Note: the PDK is modified. The flow below ran on IHP SG13G2 with a modified .lib file, in which the cells' delays, pin capacitances and power were randomly rescaled. The results are therefore not those of the original IHP SG13G2. The other PDK files (.lef, .gds, wire RC) are unchanged.

`config.mk`:
```
export PLATFORM = ihp-sg13g2
export DESIGN_NAME = mem_arbiter
export DESIGN_NICKNAME = d
export VERILOG_FILES = /design/src/rtl/mem_arbiter.sv
export SDC_FILE = /design/constraint.sdc
export NUM_CORES = 1
export LEC_CHECK = 0
export ABC_AREA = 1
export BUFFER_PORTS_ARGS = -buffer_cell sg13g2_buf_2
export CAP_MARGIN = 20
export CORE_UTILIZATION = 50
export DETAILED_ROUTE_END_ITERATION = 7
export LIB_FILES = /design/modified/sg13g2_stdcell_typ_1p20V_25C.lib
export PLACE_DENSITY = 0.84
export SYNTH_ARGS = -nofsm -noshare
export SYNTH_HDL_FRONTEND = slang
export SYNTH_SLANG_ARGS = --single-unit
```
`constraint.sdc`:
```
create_clock -name CLK -period 1.65 [get_ports CLK]
set_clock_uncertainty 0.1 [all_clocks]
set_input_delay 0.0825 -clock CLK [delete_from_list [all_inputs] [get_ports CLK]]
set_output_delay 0.0825 -clock CLK [all_outputs]
set_load 0.02 [all_outputs]
```
`src/rtl/mem_arbiter.sv`:
```
// mem_arbiter: serialises instruction-fetch and data requests from the
// datapath onto a single-port RAM. It returns one-cycle ihit/dhit pulses with
// registered load data, and a watchdog aborts any RAM access that never
// completes. Data requests always win arbitration over instruction fetches.
module mem_arbiter #(
    parameter int TIMEOUT = 64
) (
    input  logic        CLK,
    input  logic        nRST,
    input  logic        iREN,
    input  logic [31:0] iaddr,
    input  logic        dREN,
    input  logic        dWEN,
    input  logic [31:0] daddr,
    input  logic [31:0] dstore,
    output logic        ihit,
    output logic        dhit,
    output logic [31:0] iload,
    output logic [31:0] dload,
    output logic        ramREN,
    output logic        ramWEN,
    output logic [31:0] ramaddr,
    output logic [31:0] ramstore,
    input  logic [31:0] ramload,
    input  logic        ram_ready,
    output logic        mem_err
);

    typedef enum logic [1:0] {
        IDLE = 2'd0,
        IACC = 2'd1,
        DACC = 2'd2,
        RESP = 2'd3
    } state_t;

    // Last watchdog value that is still allowed in an access state.
    localparam logic [7:0] WDOG_LAST = 8'(TIMEOUT - 1);
    localparam logic [31:0] WORD_MASK = 32'hFFFF_FFFC;

    state_t      state_r, state_s;
    logic        is_write_r, is_write_s;
    logic [7:0]  wdog_r, wdog_s;
    logic        ihit_s, dhit_s, ramren_s, ramwen_s, err_s;
    logic [31:0] iload_s, dload_s, ramaddr_s, ramstore_s;
    logic        imatch_s, dmatch_s;

    // ramaddr holds the latched word address of the access in flight, so the
    // requester is still "the same request" only if its word address matches.
    assign imatch_s = ((iaddr & WORD_MASK) == ramaddr);
    assign dmatch_s = ((daddr & WORD_MASK) == ramaddr);

    // State register.
    always_ff @(posedge CLK or negedge nRST) begin
        if (!nRST) begin
            state_r <= IDLE;
        end else begin
            state_r <= state_s;
        end
    end

    // Registered outputs, access bookkeeping and watchdog.
    always_ff @(posedge CLK or negedge nRST) begin
        if (!nRST) begin
            is_write_r <= 1'b0;
            wdog_r     <= 8'd0;
            ihit       <= 1'b0;
            dhit       <= 1'b0;
            ramREN     <= 1'b0;
            ramWEN     <= 1'b0;
            ramaddr    <= 32'd0;
            ramstore   <= 32'd0;
            iload      <= 32'd0;
            dload      <= 32'd0;
            mem_err    <= 1'b0;
        end else begin
            is_write_r <= is_write_s;
            wdog_r     <= wdog_s;
            ihit       <= ihit_s;
            dhit       <= dhit_s;
            ramREN     <= ramren_s;
            ramWEN     <= ramwen_s;
            ramaddr    <= ramaddr_s;
            ramstore   <= ramstore_s;
            iload      <= iload_s;
            dload      <= dload_s;
            mem_err    <= err_s;
        end
    end

    // Next-state and next-output logic: arbitration, completion and abort.
    always_comb begin
        state_s    = state_r;
        is_write_s = is_write_r;
        wdog_s     = wdog_r;
        ihit_s     = 1'b0;
        dhit_s     = 1'b0;
        ramren_s   = ramREN;
        ramwen_s   = ramWEN;
        ramaddr_s  = ramaddr;
        ramstore_s = ramstore;
        iload_s    = iload;
        dload_s    = dload;
        err_s      = mem_err;
        case (state_r)
            IDLE: begin
                if (dWEN) begin
                    // A simultaneous dREN is folded into the write.
                    state_s    = DACC;
                    is_write_s = 1'b1;
                    ramren_s   = 1'b0;
                    ramwen_s   = 1'b1;
                    ramaddr_s  = daddr & WORD_MASK;
                    ramstore_s = dstore;
                    wdog_s     = 8'd0;
                end else if (dREN) begin
                    state_s    = DACC;
                    is_write_s = 1'b0;
                    ramren_s   = 1'b1;
                    ramwen_s   = 1'b0;
                    ramaddr_s  = daddr & WORD_MASK;
                    ramstore_s = dstore;
                    wdog_s     = 8'd0;
                end else if (iREN) begin
                    state_s    = IACC;
                    is_write_s = 1'b0;
                    ramren_s   = 1'b1;
                    ramwen_s   = 1'b0;
                    ramaddr_s  = iaddr & WORD_MASK;
                    ramstore_s = dstore;
                    wdog_s     = 8'd0;
                end else begin
                    state_s = IDLE;
                end
            end
            IACC: begin
                if (ram_ready) begin
                    iload_s  = ramload;
                    ihit_s   = iREN && imatch_s;
                    ramren_s = 1'b0;
                    ramwen_s = 1'b0;
                    state_s  = RESP;
                end else if (wdog_r == WDOG_LAST) begin
                    err_s    = 1'b1;
                    ramren_s = 1'b0;
                    ramwen_s = 1'b0;
                    state_s  = IDLE;
                end else begin
                    wdog_s = wdog_r + 8'd1;
                end
            end
            DACC: begin
                if (ram_ready) begin
                    if (is_write_r) begin
                        dhit_s = dWEN && dmatch_s;
                    end else begin
                        dload_s = ramload;
                        dhit_s  = dREN && dmatch_s;
                    end
                    ramren_s = 1'b0;
                    ramwen_s = 1'b0;
                    state_s  = RESP;
                end else if (wdog_r == WDOG_LAST) begin
                    err_s    = 1'b1;
                    ramren_s = 1'b0;
                    ramwen_s = 1'b0;
                    state_s  = IDLE;
                end else begin
                    wdog_s = wdog_r + 8'd1;
                end
            end
            RESP: begin
                // Hit cycle; never accept a new request here.
                state_s = IDLE;
            end
            default: begin
                state_s  = IDLE;
                ramren_s = 1'b0;
                ramwen_s = 1'b0;
            end
        endcase
    end

endmodule

```
`ihp-sg13g2_excerpts/config.mk`:
```
# Some lines of ihp-sg13g2/config.mk
# A value set with ?= is a default, which the design's own settings replace.
export DONT_USE_CELLS += \
sg13g2_lgcp_1 \
sg13g2_sighold \
sg13g2_slgcp_1 \
sg13g2_dfrbp_2
export MIN_ROUTING_LAYER    ?= Metal2
export MAX_ROUTING_LAYER    ?= Metal5
```
`ihp-sg13g2_excerpts/tech.lef`:
```
# Some lines of ihp-sg13g2/lef/sg13g2_tech.lef
LAYER Metal1
  TYPE ROUTING ;
  DIRECTION HORIZONTAL ;
  PITCH 0.42 ;
  WIDTH 0.16 ;
END Metal1
LAYER Metal2
  TYPE ROUTING ;
  DIRECTION VERTICAL ;
  PITCH 0.48 ;
  WIDTH 0.20 ;
END Metal2
LAYER Metal3
  TYPE ROUTING ;
  DIRECTION HORIZONTAL ;
  PITCH 0.42 ;
  WIDTH 0.20 ;
END Metal3
LAYER Metal4
  TYPE ROUTING ;
  DIRECTION VERTICAL ;
  PITCH 0.48 ;
  WIDTH 0.20 ;
END Metal4
LAYER Metal5
  TYPE ROUTING ;
  DIRECTION HORIZONTAL ;
  PITCH 0.42 ;
  WIDTH 0.20 ;
END Metal5
# Some lines of ihp-sg13g2/lef/sg13g2_stdcell.lef
SITE CoreSite
  CLASS CORE ;
  SIZE 0.48 BY 3.78 ;
END CoreSite
```
`ihp-sg13g2_excerpts/setRC.tcl`:
```
# Some lines of ihp-sg13g2/setRC.tcl
# Resistance in kohm and capacitance in pF, per um of wire. Final timing uses extracted values instead.
set_layer_rc -layer Metal2 -resistance 2.53519E-03 -capacitance 1.69121E-04
set_layer_rc -layer Metal3 -resistance 1.54329E-03 -capacitance 1.82832E-04
set_layer_rc -layer Metal4 -resistance 6.31424E-04 -capacitance 1.66454E-04
set_layer_rc -layer Metal5 -resistance 6.84051E-04 -capacitance 8.57431E-05
set_wire_rc -signal -resistance 2.07259E-03 -capacitance 1.73072E-04
set_wire_rc -clock -resistance 2.48603E-03 -capacitance 1.44812E-04
```
`ihp-sg13g2_excerpts/modified/cells.lib`:
```
/* Modified .lib (not the original IHP SG13G2 values) */
/* An excerpt, not the whole library; the values are the modified ones that the flow read. Cells:
   for some kinds of gate, the type with the most total area after synthesis (run 1). Some cells of
   the worst setup path after synthesis (run 1) are included. Delay tables are given for some arcs
   of that path, cut to the rows and columns near its slews and loads. Of an arc's conditions, only
   those that set its delay on the path are kept. Further tables are examples, with their first few
   index points only. Everything else is left out. */
/* /design/modified/sg13g2_stdcell_typ_1p20V_25C.lib (modified) */
library (sg13g2_stdcell_typ_1p20V_25C) {
  delay_model : table_lookup;
  capacitive_load_unit (1,pf);
  leakage_power_unit : "1pW";
  time_unit : "1ns";
  voltage_unit : "1V";
  nom_voltage : 1.2;
  power_lut_template (POWER_7x7ds1) {
    variable_1 : input_transition_time;
    variable_2 : total_output_net_capacitance;
  }
  lu_table_template (TIMING_DELAY_7x7ds1) {
    variable_1 : input_net_transition;
    variable_2 : total_output_net_capacitance;
  }
  power_lut_template (passive_POWER_7x1ds1) {
    variable_1 : input_transition_time;
  }
  cell (sg13g2_a21oi_1) {
    area : 9.072;
    cell_leakage_power : 169.426;
    pin (Y) {
      direction : "output";
      function : "!((A1*A2)+B1)";
      timing () {
        related_pin : "A1";
        timing_sense : negative_unate;
        timing_type : combinational;
        cell_rise (TIMING_DELAY_7x7ds1) {
          index_1 ("0.0186, 0.0966");
          index_2 ("0.001, 0.0234, 0.039");
          values ( \
            "0.0694271, 0.26448, 0.397729", \
            "0.107519, 0.31252, 0.446396" \
          );
        }
      }
    }
    pin (A1) {
      direction : "input";
      capacitance : 0.00286322;
    }
    pin (A2) {
      direction : "input";
      capacitance : 0.00289702;
    }
    pin (B1) {
      direction : "input";
      capacitance : 0.00273438;
    }
  }
  cell (sg13g2_and2_1) {
    area : 9.072;
    cell_leakage_power : 154.123;
    pin (X) {
      direction : "output";
      function : "(A*B)";
      timing () {
        related_pin : "A";
        timing_sense : positive_unate;
        timing_type : combinational;
        cell_rise (TIMING_DELAY_7x7ds1) {
          index_1 ("0.0186, 0.0966");
          index_2 ("0.001, 0.0234, 0.039");
          values ( \
            "0.0669605, 0.136433, 0.180573", \
            "0.0994721, 0.169927, 0.213991" \
          );
        }
      }
    }
    pin (A) {
      direction : "input";
      capacitance : 0.00195777;
    }
    pin (B) {
      direction : "input";
      capacitance : 0.00195281;
    }
  }
  cell (sg13g2_buf_16) {
    area : 45.36;
    pin (X) {
      direction : "output";
      function : "A";
      timing () {
        related_pin : "A";
        timing_sense : positive_unate;
        timing_type : combinational;
        cell_rise (TIMING_DELAY_7x7ds1) {
          index_1 ("0.0186, 0.0966");
          index_2 ("0.001, 0.3744");
          values ( \
            "0.0794768, 0.184518", \
            "0.132926, 0.239662" \
          );
        }
      }
    }
    pin (A) {
      direction : "input";
      capacitance : 0.0156859;
    }
  }
  cell (sg13g2_buf_4) {
    area : 14.5152;
    pin (X) {
      direction : "output";
      function : "A";
      timing () {
        related_pin : "A";
        timing_sense : positive_unate;
        timing_type : combinational;
        cell_rise (TIMING_DELAY_7x7ds1) {
          index_1 ("0.0186, 0.0966, 0.174");
          index_2 ("0.001, 0.0936");
          values ( \
            "0.100625, 0.20799", \
            "0.159838, 0.268883", \
            "0.201738, 0.314294" \
          );
        }
      }
    }
    pin (A) {
      direction : "input";
      capacitance : 0.00340598;
    }
  }
  cell (sg13g2_buf_8) {
    area : 23.5872;
    cell_leakage_power : 602.64;
    pin (X) {
      direction : "output";
      function : "A";
    }
    pin (A) {
      direction : "input";
      capacitance : 0.00788052;
    }
  }
  cell (sg13g2_dfrbpq_1) {
    area : 48.9888;
    cell_leakage_power : 530.937;
    pin (Q) {
      direction : "output";
      function : "IQ";
      timing () {
        related_pin : "CLK";
        timing_sense : non_unate;
        timing_type : rising_edge;
        cell_fall (TIMING_DELAY_7x7ds1) {
          index_1 ("0.0186, 0.0966");
          index_2 ("0.001, 0.0234");
          values ( \
            "0.268456, 0.363865", \
            "0.333896, 0.429524" \
          );
        }
      }
    }
    pin (CLK) {
      direction : "input";
      capacitance : 0.00235423;
      internal_power () {
        rise_power (passive_POWER_7x1ds1) {
          index_1 ("0.0186, 0.0966");
          values ( \
            "0.0156865, 0.0151379" \
          );
        }
      }
    }
    pin (D) {
      direction : "input";
      capacitance : 0.00120668;
    }
    pin (RESET_B) {
      direction : "input";
      capacitance : 0.00432366;
    }
    ff (IQ,IQN) {
      clear : "RESET_B'";
      clocked_on : "CLK";
      next_state : "D";
    }
  }
  cell (sg13g2_inv_1) {
    area : 5.4432;
    cell_leakage_power : 81.2741;
    pin (Y) {
      direction : "output";
      function : "!(A)";
      timing () {
        related_pin : "A";
        timing_sense : negative_unate;
        timing_type : combinational;
        cell_rise (TIMING_DELAY_7x7ds1) {
          index_1 ("0.0186, 0.0966");
          index_2 ("0.001, 0.0234");
          values ( \
            "0.0292019, 0.120554", \
            "0.0565634, 0.180878" \
          );
        }
      }
    }
    pin (A) {
      direction : "input";
      capacitance : 0.00260938;
    }
  }
  cell (sg13g2_mux2_1) {
    area : 18.144;
    cell_leakage_power : 266.046;
    pin (X) {
      direction : "output";
      function : "(!S*A0)+(S*A1)";
      timing () {
        related_pin : "A0";
        timing_sense : positive_unate;
        timing_type : combinational;
        cell_rise (TIMING_DELAY_7x7ds1) {
          index_1 ("0.0186, 0.0966");
          index_2 ("0.001, 0.0234");
          values ( \
            "0.080873, 0.153164", \
            "0.117227, 0.189858" \
          );
        }
      }
    }
    pin (A0) {
      direction : "input";
      capacitance : 0.00228005;
    }
    pin (A1) {
      direction : "input";
      capacitance : 0.00236538;
    }
    pin (S) {
      direction : "input";
      capacitance : 0.00414125;
    }
  }
  cell (sg13g2_nand2_1) {
    area : 7.2576;
    cell_leakage_power : 78.8082;
    pin (Y) {
      direction : "output";
      function : "!(A*B)";
      timing () {
        related_pin : "A";
        timing_sense : negative_unate;
        timing_type : combinational;
        cell_fall (TIMING_DELAY_7x7ds1) {
          index_1 ("0.0966, 0.174, 0.3294");
          index_2 ("0.001, 0.0234");
          values ( \
            "0.057695, 0.180503", \
            "0.0716922, 0.219306", \
            "0.0908341, 0.280299" \
          );
        }
      }
      internal_power () {
        related_pin : "B";
        rise_power (POWER_7x7ds1) {
          index_1 ("0.0186, 0.0966");
          index_2 ("0.001, 0.0234, 0.039");
          values ( \
            "0.00149616, 0.00160932, 0.00159039", \
            "0.00137915, 0.00150491, 0.00150889" \
          );
        }
      }
    }
    pin (A) {
      direction : "input";
      capacitance : 0.00216445;
    }
    pin (B) {
      direction : "input";
      capacitance : 0.00223359;
    }
  }
  cell (sg13g2_nand3_1) {
    area : 9.072;
    pin (Y) {
      direction : "output";
      function : "!(A*B*C)";
      timing () {
        related_pin : "A";
        timing_sense : negative_unate;
        timing_type : combinational;
        cell_fall (TIMING_DELAY_7x7ds1) {
          index_1 ("0.0186, 0.0966");
          index_2 ("0.001, 0.0234");
          values ( \
            "0.0478833, 0.196465", \
            "0.0756685, 0.236618" \
          );
        }
      }
    }
    pin (A) {
      direction : "input";
      capacitance : 0.00215983;
    }
    pin (B) {
      direction : "input";
      capacitance : 0.00225712;
    }
    pin (C) {
      direction : "input";
      capacitance : 0.00223438;
    }
  }
  cell (sg13g2_nor2_1) {
    area : 7.2576;
    cell_leakage_power : 112.776;
    pin (Y) {
      direction : "output";
      function : "!(A+B)";
    }
    pin (A) {
      direction : "input";
      capacitance : 0.00203726;
    }
    pin (B) {
      direction : "input";
      capacitance : 0.00195577;
    }
  }
  cell (sg13g2_nor2_2) {
    area : 10.8864;
    pin (Y) {
      direction : "output";
      function : "!(A+B)";
      timing () {
        related_pin : "A";
        timing_sense : negative_unate;
        timing_type : combinational;
        cell_rise (TIMING_DELAY_7x7ds1) {
          index_1 ("0.0186, 0.0966, 0.174");
          index_2 ("0.001, 0.0234");
          values ( \
            "0.0575161, 0.155056", \
            "0.091583, 0.199871", \
            "0.108902, 0.234666" \
          );
        }
      }
    }
    pin (A) {
      direction : "input";
      capacitance : 0.00388822;
    }
    pin (B) {
      direction : "input";
      capacitance : 0.00375489;
    }
  }
  cell (sg13g2_o21ai_1) {
    area : 9.072;
    cell_leakage_power : 122.841;
    pin (Y) {
      direction : "output";
      function : "!((A1+A2)*B1)";
      timing () {
        related_pin : "B1";
        timing_sense : negative_unate;
        timing_type : combinational;
        when : "(!A1 * A2)";
        cell_rise (TIMING_DELAY_7x7ds1) {
          index_1 ("0.0186, 0.0966");
          index_2 ("0.001, 0.0234");
          values ( \
            "0.0442971, 0.175528", \
            "0.0844865, 0.248863" \
          );
        }
      }
      internal_power () {
        related_pin : "B1";
        rise_power (POWER_7x7ds1) {
          index_1 ("0.0186, 0.0966, 0.174");
          index_2 ("0.001, 0.0234");
          values ( \
            "0.00243386, 0.00317192", \
            "0.00221345, 0.00283272", \
            "0.00242654, 0.00262483" \
          );
        }
      }
    }
    pin (A1) {
      direction : "input";
      capacitance : 0.00269724;
    }
    pin (A2) {
      direction : "input";
      capacitance : 0.00267248;
    }
    pin (B1) {
      direction : "input";
      capacitance : 0.0025677;
    }
  }
  cell (sg13g2_tielo) {
    area : 7.2576;
    cell_leakage_power : 77.5163;
    pin (L_LO) {
      direction : "output";
      function : "0";
    }
  }
  cell (sg13g2_xnor2_1) {
    area : 14.5152;
    cell_leakage_power : 161.657;
    pin (Y) {
      direction : "output";
      function : "!(A^B)";
      timing () {
        related_pin : "A";
        timing_sense : non_unate;
        timing_type : combinational;
        cell_rise (TIMING_DELAY_7x7ds1) {
          index_1 ("0.0186, 0.0966, 0.174");
          index_2 ("0.001, 0.0234, 0.039");
          values ( \
            "0.0614676, 0.210649, 0.312272", \
            "0.0925897, 0.246999, 0.349033", \
            "0.111923, 0.278395, 0.381311" \
          );
        }
      }
    }
    pin (A) {
      direction : "input";
      capacitance : 0.00399147;
    }
    pin (B) {
      direction : "input";
      capacitance : 0.0036127;
    }
  }
}
```
(results with the modified .lib)
The excerpt's cells in the synthesized netlist (run 1):

Instances and area
* dfrbpq_1: number 142, area of all instances 6956.4 µm²
* nand2_1: number 223, area of all instances 1618.4 µm²
* o21ai_1: number 104, area of all instances 943.5 µm²
* mux2_1: number 35, area of all instances 635.0 µm²
* inv_1: number 94, area of all instances 511.7 µm²
* nor2_1: number 63, area of all instances 457.2 µm²
* nand3_1: number 25, area of all instances 226.8 µm²
* xnor2_1: number 15, area of all instances 217.7 µm²
* buf_8: number 9, area of all instances 212.3 µm²
* a21oi_1: number 16, area of all instances 145.2 µm²
* buf_4: number 8, area of all instances 116.1 µm²
* buf_16: number 1, area of all instances 45.4 µm²
* nor2_2: number 4, area of all instances 43.5 µm²
* and2_1: number 2, area of all instances 18.1 µm²
* tielo: number 1, area of all instances 7.3 µm²
* types not in the excerpt (10): number 79, area of all instances 743.9 µm²
* total: number 821, area of all instances 12898.6 µm²

Cell delays on the worst setup path before layout (run 1):

OpenSTA, ideal clock, no wires.

* path kind: register to register
* launch clock arrival: 0.0000 ns

Arcs
* dfrbpq_1: pins CLK->Q, edge in and out rise->fall, input slew 0.0000 ns, fanout 4, load 0.0121 pF, arc delay 0.3002 ns
* nor2_2: pins A->Y, edge in and out fall->rise, input slew 0.0807 ns, fanout 5, load 0.0135 pF, arc delay 0.1439 ns
* nand2_1: pins A->Y, edge in and out rise->fall, input slew 0.1193 ns, fanout 2, load 0.0067 pF, arc delay 0.0951 ns
* nand2_2: pins B->Y, edge in and out fall->rise, input slew 0.0730 ns, fanout 2, load 0.0263 pF, arc delay 0.0928 ns
* buf_16: pins A->X, edge in and out rise->rise, input slew 0.0811 ns, fanout 10, load 0.0652 pF, arc delay 0.1406 ns
* buf_4: pins A->X, edge in and out rise->rise, input slew 0.0464 ns, fanout 10, load 0.0239 pF, arc delay 0.1485 ns
* nand3_1: pins A->Y, edge in and out rise->fall, input slew 0.0595 ns, fanout 1, load 0.0025 pF, arc delay 0.0728 ns
* o21ai_1: pins B1->Y, edge in and out fall->rise, input slew 0.0577 ns, fanout 1, load 0.0012 pF, arc delay 0.0657 ns

* arrival time: 1.0596 ns
* required time: 1.3078 ns
* setup slack: 0.2482 ns

(results with the modified .lib)
==> results.ini, run 1 <==
[die]
num_rows = 42
dieArea_um2 = 38300
core_area_um2 = 25500
die_x_um = 196
initial_core_util_pct = 50.7
ios = 267
taps = 0
fp.dieH_um = 196

[clock_tree]
clock_latency_ns = 0.54
h-tree-depth = 5
cts.path.max_buffers = 3
clk_pin_slew_worst_paths_ns = 0.04
numCtsBuffers = 49
clock_sinks = 142
cts_tree = built
root_buffer = buf_8

[power]
p_int_mw = 17.1
swShare_pct = 22.7
ir_drop_uv = 17100
leakagePower_nw = 629
powerDensity_nw_per_um2 = 1100
p_sw_mw = 5.03
p_comb_share_pct = 28.7
seqPwrFrac_pct = 46.9
clkPwrFrac_pct = 24.4

[yosys]
syn_inst = 821
synth.distinct_cells = 25
synth_top_area_share_pct = 53.9
syn_area_um2 = 12900
synth.avg_cell_area_um2 = 15.7
synth_area_leaders = dfrbpq_1 (54%), nand2_1 (13%), o21ai_1 (7.3%)
ys_ff_latch = 142
synth_top_area_cell = dfrbpq_1
synth_seq_area_share_pct = 53.9
synth_warnings = 1

[finish]
layout_commonest_cell = buf_2
final_cell_mix = buf_2 (287), nand2_1 (221), dlygate4sd3_1 (134), dfrbpq_1 (132), o21ai_1 (104)
area_delta_synth_final_pct = 56.0
fillCellCount = 885
final_net_count = 1484
drive_gt1_share_pct = 29.4
insertedDiodeCount = 0
final_cell_count_no_fill = 1362

[drt]
wire_per_inst_um = 31.4
drtIter0Drc = 790
vias_per_cell = 6.07
antenna_left = 0
finalWirelength_um = 42700
vias = 8272
wl_metal3_um = 15800
wl_metal4_um = 5650
dr.pass1.iters = 5
drc = 0
wl_metal2_um = 21200

[sta]
final.period_utilization_pct = 100
finalMaxSlewViolations = 0
drv_fanout = 1
hold_viol_final = 0
relSlewSlack_pct = 86.5
fmaxAchievable_ghz = 0.605
setup_ws_ns = -0.00372
fin_tns_setup_ns = -0.00372
worst_pin_slew_ns = 0.338
setup-violations-final = 1
finalCriticalPeriod_ns = 1.65
rsz0062_at_grt = true

[critical_path]
crit_fanout = 8
worstPathCellList = dlygate4sd3_1 -> buf_2 -> nor2_2 -> inv_8 -> nand2_2 -> nand2_2 -> buf_8 -> buf_8 -> buf_8 -> buf_1 -> a21oi_1
end_kind = flip-flop
critPathArrivalTime_ns = 1.83
start_kind = input port
critPathBufInv = 7
crit_type = input port to flip-flop
required_ns = 1.83
cp_slowest_cell = dlygate4sd3_1
cp_common_cell = buf_8
critical-path-max-stage-delay_ns = 0.51
cp_top_family = buffers and inverters

[worst_hold_path]
min_path_type = input port to flip-flop

[global_route]
track_usage_pct = 14.1
grt_pass1_vias = 7789
grt_pass1_wl_um = 60000
grt_max_degree = 17
antenna_found_initial = 0
overflow = 0

[placement]
gp_congestion = 0.602
dp.cells = 1151
io_buffers = 260
dp_hpwl_um = 26300

[status]
violations = max-fanout violations, negative setup slack
status = finished, violations left

[run]
drv_cap = 0

## cell families (layout without fill, tap and decap cells)
kind of cell | count (synthesis) | count (layout) | share of synthesized area [%]
DFF | 142 | 142 | 53.9
other | 1 | 2 | 0.0563
muxes | 35 | 35 | 4.92
buffers and inverters | 130 | 670 | 8.14
xor gates and xnor gates | 15 | 15 | 1.69
and+or+nand+nor | 378 | 378 | 22.8
AOI/OAI and AO/OA | 120 | 120 | 8.44
## area by class of cell
class / count / area, um2 / area share [%]
Sequential cell: 142 / 6970 / 34.7
Timing Repair Buffer: 511 / 6020 / 29.9
Multi-Input combinational cell: 548 / 4940 / 24.5
Clock buffer: 63 / 1630 / 8.10
Inverter: 96 / 550 / 2.73
Tie cell: 2 / 14.5 / 0.0721
## stage by stage
step	instance area, um2	worst slack [ns]	total power [mW]	utilization [%]	hold WS, ns
after floorplan	12900	0.248	13.3	-	0.129
after global placement	15900	0.0132	15.6	62.4	0.237
after detailed placement	15900	-0.0669	15.8	62.4	0.237
after CTS	19800	0.00158	21.4	77.7	0.191
after global routing	20100	-0.109	22.8	79.1	0.180
final	20100	-0.00372	22.1	79.1	0.227
## what timing repair did
action / in CTS / in global routing
gates cloned: 0 / 0
setup endpoints to repair: 31 / 71
hold buffers: 137 / 0
setup buffers: 1 / 13
pin swaps: 2 / 19
endpoints found under the hold margin: 137 / 0
gates resized for setup: 7 / 45
## metal layers
metal / up-vias / part of all wire, % / track usage, %
Metal1: 3791 / - / -
Metal2: 3837 / 50 / 37.8
Metal3: 630 / 37 / 18.2
Metal4: 14 / 13 / 2.99
Metal5: - / 0.16 / 0
## synthesized netlist by cell type
library cell	n
buf_8	9
nand2_2	5
nor2b_1	3
buf_16	1
buf_1	5
nor2_1	63
o21ai_1	104
dfrbpq_1	142
nand2b_1	31
xnor2_1	15
inv_1	94
and2_1	2
inv_8	1
nand4_1	7
nand3b_1	1
inv_4	1
mux2_1	35
tielo	1
nor2_2	4
nor3_1	14
buf_2	11
nand2_1	223
a21oi_1	16
buf_4	8
nand3_1	25
## path summary, 6_finish.rpt
path | startpoint | endpoint | slack [ns] | depth (start not counted)
max in group asynchronous | nRST | ramstore[23] | 0.26 | 4
hold reg to reg | mem_err | mem_err | 0.35 | 1
hold / removal | dstore[9] | ramstore[9] | 0.23 | 3
setup / recovery | dWEN | ramaddr[31] | -0.004 | 11
setup reg to reg | state_r[0] | ramaddr[31] | 0.02 | 8
min in group asynchronous | nRST | iload[4] | 0.47 | 2
## registers in the layout (all words and copies together) (netlist names)
name,cells
ramaddr,30
mem_err,1
iload,32
is_write_r,1
dhit,1
ramREN,1
ihit,1
state_r,2
ramWEN,1
ramstore,32
wdog_r,8
dload,32
## worst register-to-register path, delay by kind of cell, from the launching register on
kind | cells | stage delay, ns
buffers and inverters | 4 | 0.50
flip-flops | 1 | 0.36
AND/OR/NAND/NOR | 3 | 0.29
AO/OA/AOI/OAI | 1 | 0.14
## power by group through the flow
stage	registers, mW	clock network, mW	logic [mW]
after global routing	10.5	5.58	6.75
after CTS	10.3	5.38	5.80
after floorplan	11.0	0	2.37
after global placement	10.2	0	5.32
final	10.4	5.41	6.34
after detailed placement	10.3	0	5.48
(Power assumes the default switching activity.)
==> run 2: changes to the inputs <==
Settings changed: GPL_TIMING_DRIVEN from default to 0.
(results with the modified .lib)
==> run 2 against run 1 <==
The run still ends with max-fanout violations, negative setup slack unresolved. Non-clock buffer count is 10 higher. Sequential cell count stayed put. Total power up 9.3%. Cell count is 0.73% higher. Die area unchanged. Core utilization grew 4.5 points. Clock-buffer cell count is the same. Combinational power increased by 32%. Register-to-register slack worse by 0.26 ns. Global-route usage grew 1.1 points. Final area increased by 5.6%. Clock power is essentially flat. Critical path type is now flip-flop to flip-flop.
==> results.ini, run 2 (same netlist as run 1, synthesis figures left out) <==
[status]
status = finished, violations left
violations = max-fanout violations, negative setup slack

[clock_tree]
clk_pin_slew_worst_paths_ns = 0.03
numCtsBuffers = 49
h-tree-depth = 5
root_buffer = buf_8
cts.path.max_buffers = 3
cts_tree = built
clock_sinks = 142
clock_latency_ns = 0.54

[placement]
dp.cells = 1140
dp_hpwl_um = 27800
placed_area_um2 = 15700
gp_congestion = 0.596
io_buffers = 260

[sta]
finalMaxSlewViolations = 0
fmaxAchievable_ghz = 0.530
final.period_utilization_pct = 114
worst_pin_slew_ns = 0.383
finalCriticalPeriod_ns = 1.89
hold_viol_final = 0
rsz0062_at_grt = true
setup-violations-final = 108
drv_fanout = 1
setup_ws_ns = -0.238
fin_tns_setup_ns = -9.59
relSlewSlack_pct = 84.7

[drt]
antenna_left = 0
drtIter0Drc = 909
dr.pass1.iters = 5
finalWirelength_um = 47000
wire_per_inst_um = 34.3
wl_metal4_um = 5550
wl_metal3_um = 17400
vias = 8666
wl_metal2_um = 24000
drc = 0
vias_per_cell = 6.32

[finish]
fin_util_pct = 83.5
top_regs = dload (32), iload (32), ramstore (32)
insertedDiodeCount = 0
drive_gt1_share_pct = 32.7
fillCellCount = 771
final_cell_mix = buf_2 (284), nand2_1 (211), dfrbpq_1 (134), dlygate4sd3_1 (130), o21ai_1 (104)
layout_commonest_cell = buf_2
finalInstanceArea_um2 = 21300
area_delta_synth_final_pct = 64.8
final_cell_count_no_fill = 1372
final_net_count = 1494

[critical_path]
cp_slowest_cell = dfrbpq_2
start_kind = flip-flop
required_ns = 1.82
crit_type = flip-flop to flip-flop
cp_top_family = buffers and inverters
critPathBufInv = 6
critical-path-max-stage-delay_ns = 0.37
worstPathCellList = inv_4 -> nor2_2 -> nand3_1 -> buf_8 -> buf_16 -> buf_16 -> buf_16 -> buf_1 -> o21ai_1
crit_fanout = 7
cp_common_cell = buf_16
critPathArrivalTime_ns = 2.06
end_kind = flip-flop

[die]
die_x_um = 196
taps = 0
ios = 267
initial_core_util_pct = 50.7
dieArea_um2 = 38300
num_rows = 42
fp.dieH_um = 196
core_area_um2 = 25500

[global_route]
antenna_found_initial = 0
overflow = 0
grt_max_degree = 17
gr-max-usage-layer = Metal2
grt.metal2_usage_pct = 41.6
track_usage_pct = 15.2
grt_pass1_wl_um = 64700
use_metal4_pct = 2.17
grt_pass1_vias = 8060
use_metal3_pct = 19.8

[worst_hold_path]
min_path_type = input port to flip-flop

[run]
drv_cap = 0

[power]
powerDensity_nw_per_um2 = 1140
ir_drop_uv = 20700
leakagePower_nw = 571
p_total_mw = 24.2

## run 2: cell count changes in the layout (fill, tap and decap cells not counted), sizes merged
cell         before  now
dlygate4sd3     134  130
buf             439  454
dlygate4sd2       1    0
## run 2: timing repair
action,in CTS,in global routing
hold buffers,128,2
endpoints found under the setup margin,129,109
setup buffers,26,18
hold endpoints to repair,138,3
pin swaps,12,19
resized for setup,93,85
## run 2: metal layers
layer,share of wire (%),up-vias
Metal1,-,3825
Metal2,51,4125
Metal3,37,704
Metal4,12,12
Metal5,0.15,-
## run 2: worst reg2reg max path, stage by stage, from the launching register on
cell and delay (ns):
dfrbpq_2 0.37, inv_4 0.07, nor2_2 0.10, nand3_1 0.17, buf_8 0.19, buf_16 0.13
buf_16 0.11, buf_16 0.11, buf_1 0.11, o21ai_1 0.17
## run 2: where the power goes
group	internal (mW)	switching (mW)	total [mW]
combinational	4.84	3.56	8.39
sequential	9.65	0.729	10.4
clock	4.17	1.22	5.39
## run 2: layout make-up
cell class                      instances  area (um2)  share of cell area [%]
Tie cell                                2        14.5                  0.0683
Clock buffer                           63        1630                    7.67
Timing Repair Buffer                  488        6090                    28.7
Multi-Input combinational cell        548        5050                    23.7
Inverter                               96         553                    2.60
Sequential cell                       142        6970                    32.8
Buffer                                 33         949                    4.46
## run 2: final timing paths
kind / depth (start not counted) / endpoint / startpoint / slack (ns)
max reg2reg: 9 / dload[29] / state_r[1] / -0.24
min: 6 / dhit / dREN / 0.11
min in group asynchronous: 3 / ramstore[1] / nRST / 0.30
max in group asynchronous: 5 / dload[31] / nRST / 0.13
max: 9 / dload[29] / state_r[1] / -0.24
min reg2reg: 1 / mem_err / mem_err / 0.35
## run 2: stage by stage
stage               hold WS, ns  setup slack, ns
floorplan                 0.129            0.248
global placement          0.235            -1.40
detailed placement        0.237            -1.00
CTS                      -0.243          -0.0546
global route             0.0860           -0.272
finish                    0.106           -0.238
==> run 3: changes to the inputs <==
Clock period 1.65 ns to 2.4 ns, I/O delays scaled along.
(results with the modified .lib)
==> run 3 against run 2 <==
The flow finishes with violations (max-fanout violations). Largest power group unchanged. Final area fell by 7.5%. First-iteration DRC count down 19%. Clock power shrank 32%. Sequential cell count unchanged. Clock-buffer cell count did not move. Sequential share of layout area up 2.6 points. Worst hold slack worse by 0.024 ns. Highest routed layer unchanged. Total power shrank 38%. Critical path type is now input port to flip-flop. Core utilization decreased by 6.3 points. Routed wire length shrank 11%. Cell count fell by 1.9%.
==> results.ini, run 3 (same netlist as run 1, synthesis figures left out) <==
[clock_tree]
clock_sinks = 142
numCtsBuffers = 49
clock_latency_ns = 0.53
cts_tree = built
cts.path.max_buffers = 3
postCtsSetupBuffers = 0
root_buffer = buf_8
h-tree-depth = 5
clk_pin_slew_worst_paths_ns = 0.04

[finish]
final_cell_mix = buf_2 (289), nand2_1 (223), dlygate4sd3_1 (143), dfrbpq_1 (142), o21ai_1 (104)
top_regs = dload (32), iload (32), ramstore (32)
finalInstanceArea_um2 = 19700
insertedDiodeCount = 0
fillCellCount = 950
area_delta_synth_final_pct = 52.4
layout_commonest_cell = buf_2
final_net_count = 1468
drive_gt1_share_pct = 27.3

[critical_path]
crit_fanout = 8
crit_type = input port to flip-flop
critical-path-max-stage-delay_ns = 0.61
critPathBufInv = 6
cp_top_family = buffers and inverters
critPathArrivalTime_ns = 2.50
start_kind = input port
reg2reg_depth = 8
cp_slowest_cell = dlygate4sd3_1
rr_startpoint = state_r[0]
worstPathCellList = buf_2 -> nor2_2 -> buf_8 -> buf_1 -> buf_2 -> buf_1 -> a21oi_1 -> dlygate4sd3_1 -> nand2_1 -> o21ai_1
required_ns = 2.56
startpoint = dWEN
r2r_slack_ns = 0.16
end_kind = flip-flop
r2r_end = ramaddr[28]

[power]
seqPwrFrac_pct = 47.1
p_comb_share_pct = 28.3
p_int_mw = 11.6
swShare_pct = 22.7
ir_drop_uv = 12800
p_sw_mw = 3.41
p_total_mw = 15.0
clkPwrFrac_pct = 24.6
leakagePower_nw = 649
powerDensity_nw_per_um2 = 764

[die]
dieArea_um2 = 38300
num_rows = 42
initial_core_util_pct = 50.7
taps = 0
ios = 267
fp.dieH_um = 196
die_x_um = 196
core_area_um2 = 25500

[drt]
wl_metal3_um = 16200
dr.pass1.iters = 5
antenna_left = 0
drc = 0
wl_metal2_um = 21900
wl_metal4_um = 3740
drtIter0Drc = 739
finalWirelength_um = 41900
wire_per_inst_um = 31.1
vias_per_cell = 6.04
vias = 8126

[global_route]
track_usage_pct = 14.3
overflow = 0
grt_pass1_vias = 7987
grt_max_degree = 17
grt_pass1_wl_um = 61700
antenna_found_initial = 0

[sta]
worst_pin_slew_ns = 0.424
rsz0062_at_grt = false
hold_viol_final = 0
relSlewSlack_pct = 83.1
fmaxAchievable_ghz = 0.428
fin_hold_ws_ns = 0.0827
fin_tns_setup_ns = 0
finalMaxSlewViolations = 0
drv_fanout = 1
finalCriticalPeriod_ns = 2.34
setup_ws_ns = 0.0648
setup-violations-final = 0
final.period_utilization_pct = 97.3

[worst_hold_path]
hold_depth = 8
min_path_type = input port to flip-flop
hold_end = ihit
min_from = iaddr[2]

[placement]
gp_congestion = 0.596
pre_cts_ws_ns = -0.290
dp_hpwl_um = 27800
io_buffers = 260
placed_area_um2 = 15700

[status]
violations = max-fanout violations
status = finished, violations left

[run]
drv_cap = 0

==> run 3: power groups by stage <==
stage          Sequential [mW]  Combinational (mW)  Clock [mW]
5_1_grt                   7.15                4.50        3.81
6_report                  7.08                4.24        3.69
3_3_place_gp              7.06                3.65           0
3_5_place_dp              7.06                3.86           0
2_1_floorplan             7.54                1.63           0
4_1_cts                   7.03                4.10        3.68
==> run 3: layout make-up <==
cell class	instances	area [um2]	area share (%)
Sequential cell	142	6960	35.4
Timing Repair Buffer	461	5120	26.1
Multi-Input combinational cell	548	4880	24.8
Clock buffer	63	1630	8.30
Inverter	96	541	2.75
Buffer	34	510	2.59
Tie cell	2	14.5	0.0738
==> run 3: worst max-delay path by stage <==
stage,end,cells after the start
floorplan,ramaddr[16],7
global placement,ramstore[21],1
detailed placement,ramaddr[16],13
CTS,ramaddr[16],9
global route,ramaddr[28],10
finish,ramaddr[28],10
==> run 3: worst reg2reg max path, delay by kind of cell, from the launching register on <==
kind / cells / stage delay, ns
buffers and inverters: 4 / 0.79
DFF: 1 / 0.37
and+or+nand+nor: 3 / 0.35
AOI/OAI and AO/OA: 1 / 0.32
==> run 3: what timing repair did <==
action	in CTS	in global routing
hold endpoints to repair	135	0
endpoints found under the setup margin	7	4
pin swaps	0	1
hold buffers	143	0
gates resized for setup	1	3
==> run 3: layer usage <==
| layer | GRT usage (%) | part of all wire [%] |
|---|---|---|
| Metal5 | 0 | 0.17 |
| Metal4 | 1.66 | 8.9 |
| Metal3 | 19.5 | 39 |
| Metal2 | 38.6 | 52 |
==> run 3: through the flow <==
stage | instances | utilization [%]
after floorplan | 822 | -
after global placement | 1082 | 60.0
after detailed placement | 1140 | 61.6
after CTS | 1346 | 77.2
after global routing | 1346 | 77.2
final | 1346 | 77.2
